File: src/rtl/uart_pkg.sv
// Shared types and helpers for the UART transmit path (and the future RX path).
package uart_pkg;

  // Line rate used when a UART block is instantiated without an explicit rate.
  localparam int DEFAULT_BAUD = 115200;

  // Serializer frame sequencing: idle, FIFO load, then the three line phases.
  typedef enum logic [2:0] {
    IDLE,
    LOAD,
    START,
    DATA,
    STOP
  } tx_state_e;

  // Clock cycles per bit period, truncated toward zero.
  function automatic int calc_baud_div(input int clk_freq, input int baud_rate);
    return clk_freq / baud_rate;
  endfunction

endpackage

File: src/rtl/uart_baud_tick.sv
// Bit-period timer: counts 0..BAUD_DIV-1 and flags the last cycle of each period.
// A synchronous clear holds the count at zero so the next period starts aligned.
module uart_baud_tick #(
  parameter int BAUD_DIV = 868,
  localparam int CNT_W   = (BAUD_DIV > 2) ? $clog2(BAUD_DIV) : 1
) (
  input  logic             clk,
  input  logic             reset,
  input  logic             clear_i,
  output logic [CNT_W-1:0] count_o,
  output logic             tick_o
);

  localparam logic [CNT_W-1:0] CNT_LAST = CNT_W'(BAUD_DIV - 1);

  logic [CNT_W-1:0] cnt_q;
  logic [CNT_W-1:0] cnt_d;

  // Next count: hold at zero while cleared, otherwise wrap at the period end.
  always_comb begin
    cnt_d = cnt_q;
    if (clear_i) begin
      cnt_d = '0;
    end else if (cnt_q == CNT_LAST) begin
      cnt_d = '0;
    end else begin
      cnt_d = cnt_q + 1'b1;
    end
  end

  // Counter register.
  always_ff @(posedge clk or posedge reset) begin
    if (reset) begin
      cnt_q <= '0;
    end else begin
      cnt_q <= cnt_d;
    end
  end

  assign count_o = cnt_q;
  assign tick_o  = !clear_i && (cnt_q == CNT_LAST);

endmodule

File: src/rtl/uart_tx_serializer.sv
// 8N1-style UART transmitter that drains the TX byte FIFO.
// tx is registered from the next state so the line level lines up with the
// state it belongs to: the start bit appears two cycles after the pop strobe.
module uart_tx_serializer
  import uart_pkg::*;
#(
  parameter int CLK_FREQ   = 100_000_000,
  parameter int BAUD_RATE  = DEFAULT_BAUD,
  parameter int DATA_WIDTH = 8,
  parameter int STOP_BITS  = 1,
  parameter int BAUD_DIV   = calc_baud_div(CLK_FREQ, BAUD_RATE)
) (
  input  logic                  clk,
  input  logic                  reset,
  input  logic                  empty,
  output logic                  rd_en,
  input  logic [DATA_WIDTH-1:0] rd_data,
  output logic                  tx,
  output logic                  tx_busy,
  output logic                  byte_done
);

  localparam int CNT_W = (BAUD_DIV > 2) ? $clog2(BAUD_DIV) : 1;
  localparam int BIT_W = (DATA_WIDTH > 2) ? $clog2(DATA_WIDTH) : 1;

  localparam logic [BIT_W-1:0] DATA_LAST   = BIT_W'(DATA_WIDTH - 1);
  localparam logic [BIT_W-1:0] STOP_LAST   = BIT_W'(STOP_BITS - 1);
  localparam logic [CNT_W-1:0] CNT_PRELAST = CNT_W'(BAUD_DIV - 2);

  // A one-cycle bit period would leave no room to pre-register byte_done.
  if (BAUD_DIV < 2) begin : g_bad_baud_div
    $error("uart_tx_serializer: BAUD_DIV must be at least 2");
  end
  if ((STOP_BITS < 1) || (STOP_BITS > 2)) begin : g_bad_stop_bits
    $error("uart_tx_serializer: STOP_BITS must be 1 or 2");
  end

  tx_state_e             state_q;
  tx_state_e             state_d;
  logic [DATA_WIDTH-1:0] shift_q;
  logic [DATA_WIDTH-1:0] shift_d;
  logic [BIT_W-1:0]      bit_q;
  logic [BIT_W-1:0]      bit_d;
  logic                  tx_q;
  logic                  tx_d;
  logic                  busy_q;
  logic                  busy_d;
  logic                  done_q;
  logic                  done_d;

  logic                  baud_clear;
  logic [CNT_W-1:0]      baud_cnt;
  logic                  baud_tick;

  uart_baud_tick #(
    .BAUD_DIV (BAUD_DIV)
  ) u_baud_tick (
    .clk     (clk),
    .reset   (reset),
    .clear_i (baud_clear),
    .count_o (baud_cnt),
    .tick_o  (baud_tick)
  );

  // Next-state, FIFO pop and line-level decode for the frame sequencer.
  always_comb begin
    state_d    = state_q;
    shift_d    = shift_q;
    bit_d      = bit_q;
    done_d     = 1'b0;
    rd_en      = 1'b0;
    baud_clear = 1'b0;

    case (state_q)
      IDLE: begin
        baud_clear = 1'b1;
        if (!empty && !reset) begin
          rd_en   = 1'b1;
          state_d = LOAD;
        end
      end
      LOAD: begin
        baud_clear = 1'b1;
        shift_d    = rd_data;
        bit_d      = '0;
        state_d    = START;
      end
      START: begin
        if (baud_tick) begin
          state_d = DATA;
        end
      end
      DATA: begin
        if (baud_tick) begin
          shift_d = shift_q >> 1;
          if (bit_q == DATA_LAST) begin
            bit_d   = '0;
            state_d = STOP;
          end else begin
            bit_d = bit_q + 1'b1;
          end
        end
      end
      STOP: begin
        if ((bit_q == STOP_LAST) && (baud_cnt == CNT_PRELAST)) begin
          done_d = 1'b1;
        end
        if (baud_tick) begin
          if (bit_q == STOP_LAST) begin
            bit_d   = '0;
            state_d = IDLE;
          end else begin
            bit_d = bit_q + 1'b1;
          end
        end
      end
      default: begin
        state_d = IDLE;
      end
    endcase

    case (state_d)
      START:   tx_d = 1'b0;
      DATA:    tx_d = shift_d[0];
      default: tx_d = 1'b1;
    endcase

    busy_d = (state_d != IDLE);
  end

  // State, datapath and registered output flops.
  always_ff @(posedge clk or posedge reset) begin
    if (reset) begin
      state_q <= IDLE;
      shift_q <= '0;
      bit_q   <= '0;
      tx_q    <= 1'b1;
      busy_q  <= 1'b0;
      done_q  <= 1'b0;
    end else begin
      state_q <= state_d;
      shift_q <= shift_d;
      bit_q   <= bit_d;
      tx_q    <= tx_d;
      busy_q  <= busy_d;
      done_q  <= done_d;
    end
  end

  assign tx        = tx_q;
  assign tx_busy   = busy_q;
  assign byte_done = done_q;

endmodule

File: config.mk
export PLATFORM = asap7
export DESIGN_NAME = uart_tx_serializer
export DESIGN_NICKNAME = d
export VERILOG_FILES = /design/src/rtl/uart_pkg.sv /design/src/rtl/uart_baud_tick.sv /design/src/rtl/uart_tx_serializer.sv
export SDC_FILE = /design/constraint.sdc
export NUM_CORES = 1
export LEC_CHECK = 0
export BUFFER_PORTS_ARGS = -buffer_cell BUFx4_ASAP7_75t_R
export CAP_MARGIN = 15
export CORE_ASPECT_RATIO = 0.75
export CORE_MARGIN = 1.5
export CORE_UTILIZATION = 26
export CORNER = TC
export DETAILED_ROUTE_END_ITERATION = 10
export SLEW_MARGIN = 20
export SYNTH_ARGS = -nofsm -noshare
export SYNTH_HDL_FRONTEND = slang
export SYNTH_SLANG_ARGS = --single-unit
File: constraint.sdc
# times in ps, capacitances in fF
create_clock -name clk -period 285 [get_ports clk]
set_input_delay 71.25 -clock clk [delete_from_list [all_inputs] [get_ports clk]]
set_output_delay 71.25 -clock clk [all_outputs]
set_load 1 [all_outputs]
-- After elaboration in Yosys (flattened, before gate mapping)
Cells that the tools add are included.
- flip-flop bits (word level): 27
- input port bits: 11
- output and inout bits: 4
- logic and storage cells: 57
- $add $sub $neg: 2
- equality and inequality tests: 11
- mux-type cells: 22
- reductions and logical operators: 14
- operator list (operator ; count):
    $mux W3 ; 10
    $eq A10 B10 Y1 const B ; 2
    $mux W10 ; 2
    $pmux W8 S2 ; 1
    $pmux W3 S5 ; 1
    $eq A3 B2 Y1 const B ; 4
    $add A10 B1 Y10 const B ; 1
    $pmux W3 S3 ; 1
    $mux W8 ; 1
    $eq A3 B3 Y1 const B ; 2
    $logic_not A3 Y1 ; 2
    $reduce_bool A3 Y1 ; 2
    $mux W1 ; 5
    $ne A2 B2 Y1 const B ; 2
    $add A3 B1 Y3 const B ; 1
    $eq A3 B1 Y1 const B ; 1
    $logic_and A1 B1 Y1 ; 3
    $logic_not A1 Y1 ; 3
    $reduce_and A3 Y1 ; 1
    $pmux W1 S2 ; 1
    $reduce_and A2 Y1 ; 1
    $reduce_bool A2 Y1 ; 1
    $reduce_or A2 Y1 ; 1

-- Depth between registers and ports, before layout
Gate-level depths: netlist of run 1.
- depth in word-level cells: 9
- depth in mapped cells: 7
- gate-level depth less buffers: 5

-- Modules after synthesis
Synthesis of run 1 repeated with hierarchy kept, for this count alone.
- cell total of the unflattened synthesis: 166
- area total of the unflattened synthesis: 23.153 um^2
- modules (own cells, without submodules) (module ; instances ; cells an instance ; area an instance (um^2) ; sequential area each (um^2)):
    uart_tx_serializer ; 1 ; 111 ; 15.746 ; 6.444
    uart_baud_tick ; 1 ; 55 ; 7.407 ; 3.791

-- Worst setup path before layout of run 1
Ideal clock, no wire load.
- path kind: reg-to-reg
- start: register u_baud_tick.cnt_q[1] (netlist: u_baud_tick.count_o[1])
- end: register u_baud_tick.cnt_q[9] (netlist: u_baud_tick.count_o[9])
- setup time: 18.5 ps
- arrival time: 274.1 ps
- required time: 266.5 ps
- path slack: -7.6 ps
- cell stages (with the launch flop): 7
- buffers on the path: 1
- clock period less this slack: 292.6 ps
- path through: DFFASRHQNx1 BUFx6f OR5x1 OR3x1 OR3x1 XOR2x2 AND2x4
- cells in the longest elaborated chain, start to end: 3
- elaborated cells on any way between the ends: 4
- classes of those cells: 1 x add/sub; 1 x eq/ne; 2 x mux
- ends and longest elaborated chain (what ; RTL line ; text):
    from (decl) ; uart_baud_tick.sv:16 ; logic [CNT_W-1:0] cnt_q;
    from (signal assigned) ; uart_baud_tick.sv:36 ; cnt_q <= cnt_d;
    $add A10 B1 Y10 / $eq A10 B10 Y1 (equally long branches) ; uart_baud_tick.sv:27, uart_baud_tick.sv:24 ;
    $mux W10 (*) ; uart_baud_tick.sv:24 ; end else if (cnt_q == CNT_LAST) begin
    $mux W10 (*) ; uart_baud_tick.sv:22 ; if (clear_i) begin
    named net u_baud_tick.cnt_d[9] ; uart_baud_tick.sv:17 ; logic [CNT_W-1:0] cnt_d;
The timed path passes the listed nets; every way through them passes the cells marked *.
A chain may end at the register's enable or synchronous reset.

-- Worst setup path after layout of run 1
- start: register state_q[2]
- end: output port rd_en
- cells in the longest elaborated chain, start to end: 2
- ends and longest elaborated chain (what ; RTL line ; text):
    from (decl) ; uart_tx_serializer.sv:38 ; tx_state_e state_q;
    from (signal assigned) ; uart_tx_serializer.sv:141 ; state_q <= state_d;
    $logic_not A3 Y1 ; uart_tx_serializer.sv:74 ; case (state_q)
    $mux W1 ; uart_tx_serializer.sv:74 ;
    to (decl) ; uart_tx_serializer.sv:16 ; output logic rd_en,
Every way passes these cells.

==> impl_metrics.ini, run 1 <==
[pwr]
irDropWorstVdd_mv = 2.16
power.density_nw_per_um2 = 4980
power_leakage_nw = 22.4
power_w = 0.000136

[global_routing]
grt_pass1_wl_um = 689
grt_usage = 0.0352
grt_max_degree = 17
gr-total-overflow = 0
grt_pass1_vias = 1402

[worst_setup_path]
crit_slowest_cell = DFFASRHQNx1
crit_fanout = 2
critPathLaunchType = register
max_stage_delay_ps = 74
cp.required_ps = 214
path_cells = NAND2x1, OR4x1, INVx1, BUFx4f
endpoint_kind = output port
critPathKind = reg -> out
cp.arrival_ps = 215

[sta]
tightest_slew_ps = 80.6
maxSlewViolCount = 0
period_minus_slack_ps = 286
setup_viol = 1
min_period_over_period = 1.01
finalSetupTns_ps = -1.47
final.setup.worst_slack_ps = -1.47
clock_skew_ps = 6.59
fmax_ghz = 3.49
max_slew_margin = 0.748
rsz0062_at_grt = true
final_hold_viol_count = 0

[layout]
final_cell_mix = 27 x DFFASRHQNx1, 27 x TIEHIx1, 22 x INVx1
design_area_um2 = 27.3
seq_area_um2 = 10.2
drive_gt1_frac = 0.268
layout.nets = 221
multi_input_area_um2 = 9.67
area_growth_pct = 27.0
fillCellCount = 383
antenna-diode-count = 0
final_cells = 265
final_util = 0.344

[route]
drt_iter0_drc = 91
final_antenna_net_count = 0
drc_errors = 0
routed_via_density = 5.84
drt-pass1-iter-count = 2
wl_per_cell_um = 1.51
drt_wl_total_um = 400
vias = 1547

[synth]
synth-compound-area-share = 0.183
ys_seq_elements = 27
synth-adder-area-share = 0
synth_cells = 150
synth_area_um2 = 21.5
synthFlopType = DFFASRHQNx1
synth_xor_area_frac = 0.0149
synth_comb_area_leader = simple AND/OR/NAND/NOR gates
yosys_warnings = 1
synth_cell_types = 28
async_reset_ff_frac = 1.00
yosys.area_share.simple = 0.252
avgSynthCellArea_um2 = 0.143
yosysSeqAreaShare = 0.477

[clock_tree]
clock_latency_ps = 53
numCtsBuffers = 3
cts.path.max_buffers = 2
cts_tree = done
htreeDepth = 1
clkSlewWorstSetupHoldPaths_ps = 50
hold_buffers = 0
clock-sinks = 27
root_buffer = BUFx2

[die]
dieArea_um2 = 147
die_y_um = 10.9
io_pins = 15
core-area_um2 = 79.2
die_w_um = 13.5
initial_core_util = 0.271
rows = 28

[min_path]
worstHoldPathType = in -> reg

[placement]
gp_congestion = 0.507
post_dp_cell_area_um2 = 26.5
dp_hpwl_um = 312
place_inst = 256
port_buffers = 14

[status]
status = finished with violations
violations = setup timing

[job]
maxCapViolCount = 0
-- layout make-up --
type,count,area share
clock buffers,3,0.00802
clock inverters,1,0.00321
inverters,22,0.0353
multi-input cells,94,0.355
flip-flops and latches,27,0.375
well taps,56,0.0599
tie cells,27,0.0433
repair buffers,35,0.120
-- repair_timing --
action | 4_1_cts | 5_1_grt
resized for setup | 1 | 0
setup buffers | 5 | 0
pin swaps | 2 | 0
endpoints found under the setup margin | 1 | 1
-- cells by family after synthesis --
logic type,after synthesis
simple gates,58
compound gates,34
buf+inv,28
flops,27
xor+xnor,2
other cells,1
-- cell usage after synthesis (all sizes together), types with 5 or more instances --
library cell | n | area [um2]
OR3 | 8 | 0.700
AND2 | 6 | 0.583
BUF | 6 | 0.554
OAI21 | 5 | 0.583
AND3 | 13 | 1.14
AO22 | 8 | 1.06
NAND2 | 11 | 0.962
AO21 | 10 | 0.889
DFFASRHQN | 27 | 10.2
INV | 22 | 0.962
NOR2 | 6 | 0.525
-- where the power goes --
part | leakage [nW] | internal (W) | total (W) | switching, W
Combinational | 17.7 | 0.00000528 | 0.0000120 | 0.00000667
Sequential | 4.39 | 0.0000746 | 0.0000754 | 0.000000731
Clock | 0.307 | 0.0000128 | 0.0000484 | 0.0000356
Total | 22.4 | 0.0000927 | 0.000136 | 0.0000430
-- flip-flops by register name, summed over array words and instances (netlist names) --
signal               flops
u_baud_tick.count_o     10
shift_q                  8
bit_q                    3
state_q                  3
byte_done                1
tx                       1
tx_busy                  1
-- final timing paths --
kind                                        start  cells past startpoint          to  slack (ps)
max                                    state_q[2]                      4       rd_en          -1
min                                    rd_data[7]                      2  shift_q[7]          35
max reg2reg                u_baud_tick.count_o[9]                      5          tx          17
min reg2reg                            shift_q[3]                      1  shift_q[3]          56
max in group asynchronous                   reset                      3          tx         203
min in group asynchronous                   reset                      3  shift_q[4]          43
-- worst max-delay path: cells and delay by family (launching register included) --
kind	cells	cell delay [ps]
buffers and inverters	2	31
flip-flops	1	74
AND/OR/NAND/NOR	2	57
-- layer usage --
| metal | GRT usage | wire length [um] |
|---|---|---|
| M2 | 0.0941 | 182 |
| M3 | 0.0595 | 181 |
| M4 | 0.0138 | 28 |
| M5 | 0.00520 | 8 |
| M6 | 0 | 0 |
| M7 | 0 | 0 |
-- stage by stage --
stage	worst slack [ps]	hold WS (ps)
final	-1.47	34.9
after global routing	-10.7	31.1
after CTS	-1.17	33.1
after detailed placement	20.0	59.0
after global placement	25.7	57.8
after floorplan	-6.73	56.1
Note: power is estimated with default switching activity, not from simulation.
==> run 2, diff against run 1 <==
--- a/config.mk
+++ b/config.mk
@@ -8,10 +8,11 @@
 export BUFFER_PORTS_ARGS = -buffer_cell BUFx4_ASAP7_75t_R
 export CAP_MARGIN = 15
 export CORE_ASPECT_RATIO = 0.75
-export CORE_MARGIN = 1.5
+export CORE_MARGIN = 1
 export CORE_UTILIZATION = 26
 export CORNER = TC
 export DETAILED_ROUTE_END_ITERATION = 10
+export RECOVER_POWER = 25
 export SLEW_MARGIN = 20
 export SYNTH_ARGS = -nofsm -noshare
 export SYNTH_HDL_FRONTEND = slang
==> run 2 against run 1 <==
Compared with the run above: clock power grew 24%; combinational power hardly changed; die area fell by 16%; routed wire length up 1.3%; via count fell by 0.45%; count of clock-buffer cells in the layout rose by 1; global-route usage is 0.62 points higher; the run still ends with setup timing unresolved; highest routed layer unchanged; sequential share of layout area is 0.14 points higher.
==> impl_metrics.ini, run 2 (synthesis gave the netlist of run 1 again) <==
[status]
status = finished with violations
violations = setup timing

[pwr]
p_sw_w = 0.0000415
power_leakage_nw = 22.3
p_clk_frac = 0.407
power_w = 0.000147
irDropWorstVdd_mv = 1.96
power.density_nw_per_um2 = 5400
seq_power_share = 0.513
p_comb_frac = 0.079
swShare = 0.283
p_int_w = 0.000105

[sta]
final.setup.worst_slack_ps = -4.52
tightest_slew_ps = 93.4
clock_skew_ps = 7.20
maxSlewViolCount = 0
setup_viol = 1
final_hold_viol_count = 0
max_slew_margin = 0.708
rsz0062_at_grt = true
period_minus_slack_ps = 290
min_period_over_period = 1.02
whs_ps = 36.0
finalSetupTns_ps = -4.52
fmax_ghz = 3.45

[layout]
largest_reg_flops = 10
final_util = 0.345
seq_area_um2 = 10.2
area_growth_pct = 26.6
multi_input_area_um2 = 9.67
final_cell_mix = 27 x DFFASRHQNx1, 27 x TIEHIx1, 22 x INVx1
layout.nets = 218
fillCellCount = 383
drive_gt1_frac = 0.257
antenna-diode-count = 0

[clock_tree]
numCtsBuffers = 3
htreeDepth = 1
cts_tree = done
clock-sinks = 27
root_buffer = BUFx2
clkSlewWorstSetupHoldPaths_ps = 48
clock_latency_ps = 53
cts.path.max_buffers = 2

[worst_setup_path]
reg2reg_depth = 5
critPathLaunchType = register
cp-startpoint = state_q[0]
cp.arrival_ps = 218
rrSetupSlack_ps = 14
cp.required_ps = 214
r2r-start = u_baud_tick.count_o[3]
endpoint_kind = output port
r2r-end = u_baud_tick.count_o[9]
crit_fanout = 2
critPathKind = reg -> out

[global_routing]
grt_max_degree = 18
gr-total-overflow = 0
grt_usage = 0.0414
grt_pass1_wl_um = 660
grt_pass1_vias = 1343

[job]
maxCapViolCount = 0

[route]
routed_via_density = 5.88
drt_wl_total_um = 405
drt_iter0_drc = 23
drt-pass1-iter-count = 3
vias = 1540
m2_length_um = 199
route.m3.wl_um = 173
wl_per_cell_um = 1.55
routed.top_layer = M5
drc_errors = 0
final_antenna_net_count = 0
routed-wl-m4_um = 24

[die]
rows = 28
initial_core_util = 0.272
io_pins = 15
die_y_um = 9.87
dieArea_um2 = 123
core-area_um2 = 78.8
die_w_um = 12.5

[placement]
port_buffers = 14
gp_congestion = 0.530
dp_hpwl_um = 307

[min_path]
worstHoldPathType = in -> async
-- run 2: final cells by class --
type | count | share of cell area
Inverter | 22 | 0.0354
Timing Repair Buffer | 32 | 0.113
Tap cell | 56 | 0.0601
Clock buffer | 4 | 0.0156
Sequential cell | 27 | 0.377
Multi-Input combinational cell | 94 | 0.356
Tie cell | 27 | 0.0435
-- run 2: per-layer routing --
layer / vias up / global-route usage
M1: 601 / -
M2: 878 / 0.112
M3: 53 / 0.0710
M4: 8 / 0.0155
M5: 0 / 0.00506
M6: 0 / 0
M7: - / 0
-- run 2: worst max path at each step --
| stage | depth (start not counted) | end |
|---|---|---|
| 3_3_place_gp | 5 | u_baud_tick.count_o[9] |
| 6_report | 4 | rd_en |
| 3_5_place_dp | 5 | u_baud_tick.count_o[9] |
| 5_1_grt | 4 | rd_en |
| 4_1_cts | 4 | rd_en |
| 2_1_floorplan | 6 | u_baud_tick.count_o[9] |
-- run 2: timing repair --
item / in CTS / in global routing
gates resized for setup: 1 / 0
endpoints found under the hold margin: 0 / 0
setup buffers: 4 / 1
hold buffers: 0 / 0
setup endpoints to repair: 1 / 1
pin swaps: 2 / 2
-- run 2: metrics by stage --
stage	cell area [um2]	std cells	setup slack, ps
finish	27.2	262	-4.52
global route	27.2	262	-13.6
CTS	27.1	261	-14.9
detailed placement	26.4	253	22.1
global placement	26.4	253	23.9
floorplan	22.6	176	-6.73
-- run 2: power groups by stage --
stage	Clock (W)	Combinational, W	Sequential, W
floorplan	0	0.00000689	0.0000782
global placement	0	0.0000120	0.0000782
detailed placement	0	0.0000120	0.0000782
CTS	0.0000616	0.0000121	0.0000754
global route	0.0000640	0.0000127	0.0000755
finish	0.0000598	0.0000117	0.0000754
-- run 2: worst max-delay path: stages, from the launching register on --
cell,delay [ps]
DFFASRHQNx1,71
NAND2x1,15
OR4x1,44
INVx1,16
BUFx4f,19
==> run 3, diff against run 2 <==
--- a/config.mk
+++ b/config.mk
@@ -7,7 +7,6 @@
 export LEC_CHECK = 0
 export BUFFER_PORTS_ARGS = -buffer_cell BUFx4_ASAP7_75t_R
 export CAP_MARGIN = 15
-export CORE_ASPECT_RATIO = 0.75
 export CORE_MARGIN = 1
 export CORE_UTILIZATION = 26
 export CORNER = TC
==> run 3 against run 2 <==
Compared with the run above: the flow now finishes without violations; routed wire length fell by 4.9%; sequential power barely moved; utilization is 0.27 points lower; first-iteration DRC count grew to 2.7 times the previous value; sequential share of layout area is 0.44 points lower; worst hold slack got worse by 16 ps; cell count is 4.6% higher; via count increased by 0.97%; cell area grew 1.2%; global-route usage down 0.081 points; clock power decreased by 21%.
==> impl_metrics.ini, run 3 (synthesis gave the netlist of run 1 again) <==
[worst_setup_path]
max_stage_delay_ps = 72
critPathLaunchType = register
path_buf_inv = 2
critPathTopFamily = flip-flops
reg2reg_depth = 5
r2r-end = u_baud_tick.count_o[9]
crit_fanout = 2
r2r-start = u_baud_tick.count_o[2]
critPathKind = reg -> out
endpoint_kind = output port
cp.arrival_ps = 208
rrSetupSlack_ps = 18
crit_slowest_cell = DFFASRHQNx1
cp.required_ps = 214
path_cells = NAND2x1, OR4x1, INVx1, BUFx4f

[pwr]
swShare = 0.300
power.density_nw_per_um2 = 4900
power_w = 0.000135
seq_power_share = 0.560
p_sw_w = 0.0000405
p_int_w = 0.0000942
power_leakage_nw = 22.3
irDropWorstVdd_mv = 1.46
p_comb_frac = 0.087
p_clk_frac = 0.353

[placement]
gp_congestion = 0.509
port_buffers = 14
dp_hpwl_um = 290
place_inst = 265

[layout]
drive_gt1_frac = 0.264
antenna-diode-count = 0
largest_reg_flops = 10
fillCellCount = 407
area_growth_pct = 28.1
final_cell_mix = 27 x DFFASRHQNx1, 27 x TIEHIx1, 22 x INVx1
final_util = 0.342
final_cells = 274
layout.nets = 220

[status]
status = finished, final reports clean

[min_path]
worstHoldPathType = in -> async

[sta]
maxSlewViolCount = 0
final_hold_viol_count = 0
clock_skew_ps = 4.96
rsz0062_at_grt = true
period_minus_slack_ps = 279
tightest_slew_ps = 70.6
setup_viol = 0
fmax_ghz = 3.58
max_slew_margin = 0.780
min_period_over_period = 0.980

[route]
vias = 1555
drc_errors = 0
drt-pass1-iter-count = 2
final_antenna_net_count = 0
drt_iter0_drc = 63
drt_wl_total_um = 385
wl_per_cell_um = 1.41
routed_via_density = 5.68

[die]
dieArea_um2 = 123
initial_core_util = 0.267
rows = 33
core-area_um2 = 80.4
die_w_um = 11.1
io_pins = 15
die_y_um = 11.1

[clock_tree]
clkSlewWorstSetupHoldPaths_ps = 45
htreeDepth = 1
cts_tree = done
cts.path.max_buffers = 2
hold_buffers = 0
root_buffer = BUFx2
clock-sinks = 27
numCtsBuffers = 3
clock_latency_ps = 52

[global_routing]
grt_pass1_vias = 1449
grt_usage = 0.0406
grt_pass1_wl_um = 651
gr-total-overflow = 0
grt_max_degree = 15

[job]
maxCapViolCount = 0
==> run 3: cell types whose count changed in the layout (fill, tap and decap cells not counted) <==
cell,change
BUFx2,+2
BUFx10,-1
BUFx3,+1
==> run 3: worst max-delay path by stage <==
stage / start / end / slack [ps] / cells after the start
finish: state_q[2] / rd_en / 6 / 4
global route: state_q[2] / rd_en / -6 / 4
detailed placement: u_baud_tick.count_o[2] / u_baud_tick.count_o[9] / 24 / 5
CTS: state_q[2] / rd_en / 3 / 4
global placement: u_baud_tick.count_o[2] / u_baud_tick.count_o[9] / 28 / 5
floorplan: u_baud_tick.count_o[0] / u_baud_tick.count_o[9] / -7 / 6
==> run 3: area by class of cell <==
cell class	instances	area, um2	share of cell area
tie cells	27	1.18	0.0430
flip-flops and latches	27	10.2	0.372
clock buffers	4	0.292	0.0106
inverters	22	0.962	0.0350
repair buffers	34	3.22	0.117
multi-input cells	94	9.67	0.352
well taps	66	1.92	0.0700
==> run 3: what timing repair did <==
item                                    CTS  global route
gates resized for setup                   1             0
setup buffers                             5             0
endpoints found under the setup margin    1             1
pin swaps                                 2             1
==> run 3: routing by layer <==
| metal | track usage | part of all wire | up-vias | wire length [um] |
|---|---|---|---|---|
| M6 | 0 | 0 | 0 | 0 |
| M2 | 0.0960 | 0.42 | 874 | 160 |
| M7 | 0 | 0 | - | 0 |
| M1 | - | - | 605 | - |
| M4 | 0.00986 | 0.062 | 12 | 24 |
| M5 | 0.0123 | 0.031 | 0 | 12 |
| M3 | 0.0795 | 0.49 | 64 | 188 |
==> run 3: power groups by stage <==
stage | clock network (W) | logic [W] | registers [W]
after floorplan | 0 | 0.00000689 | 0.0000782
after global placement | 0 | 0.0000119 | 0.0000782
after detailed placement | 0 | 0.0000120 | 0.0000783
after CTS | 0.0000484 | 0.0000120 | 0.0000754
after global routing | 0.0000516 | 0.0000128 | 0.0000755
final | 0.0000475 | 0.0000118 | 0.0000754
==> run 3: metrics by stage <==
step,TNS [ps],area (um2),hold slack (ps),setup slack [ps]
6_report,0,27.5,20.3,5.63
5_1_grt,-5.54,27.5,18.8,-5.54
3_3_place_gp,0,26.8,57.9,27.8
4_1_cts,0,27.5,20.9,2.99
2_1_floorplan,-6.73,22.6,56.1,-6.73
3_5_place_dp,0,26.8,58.4,23.9
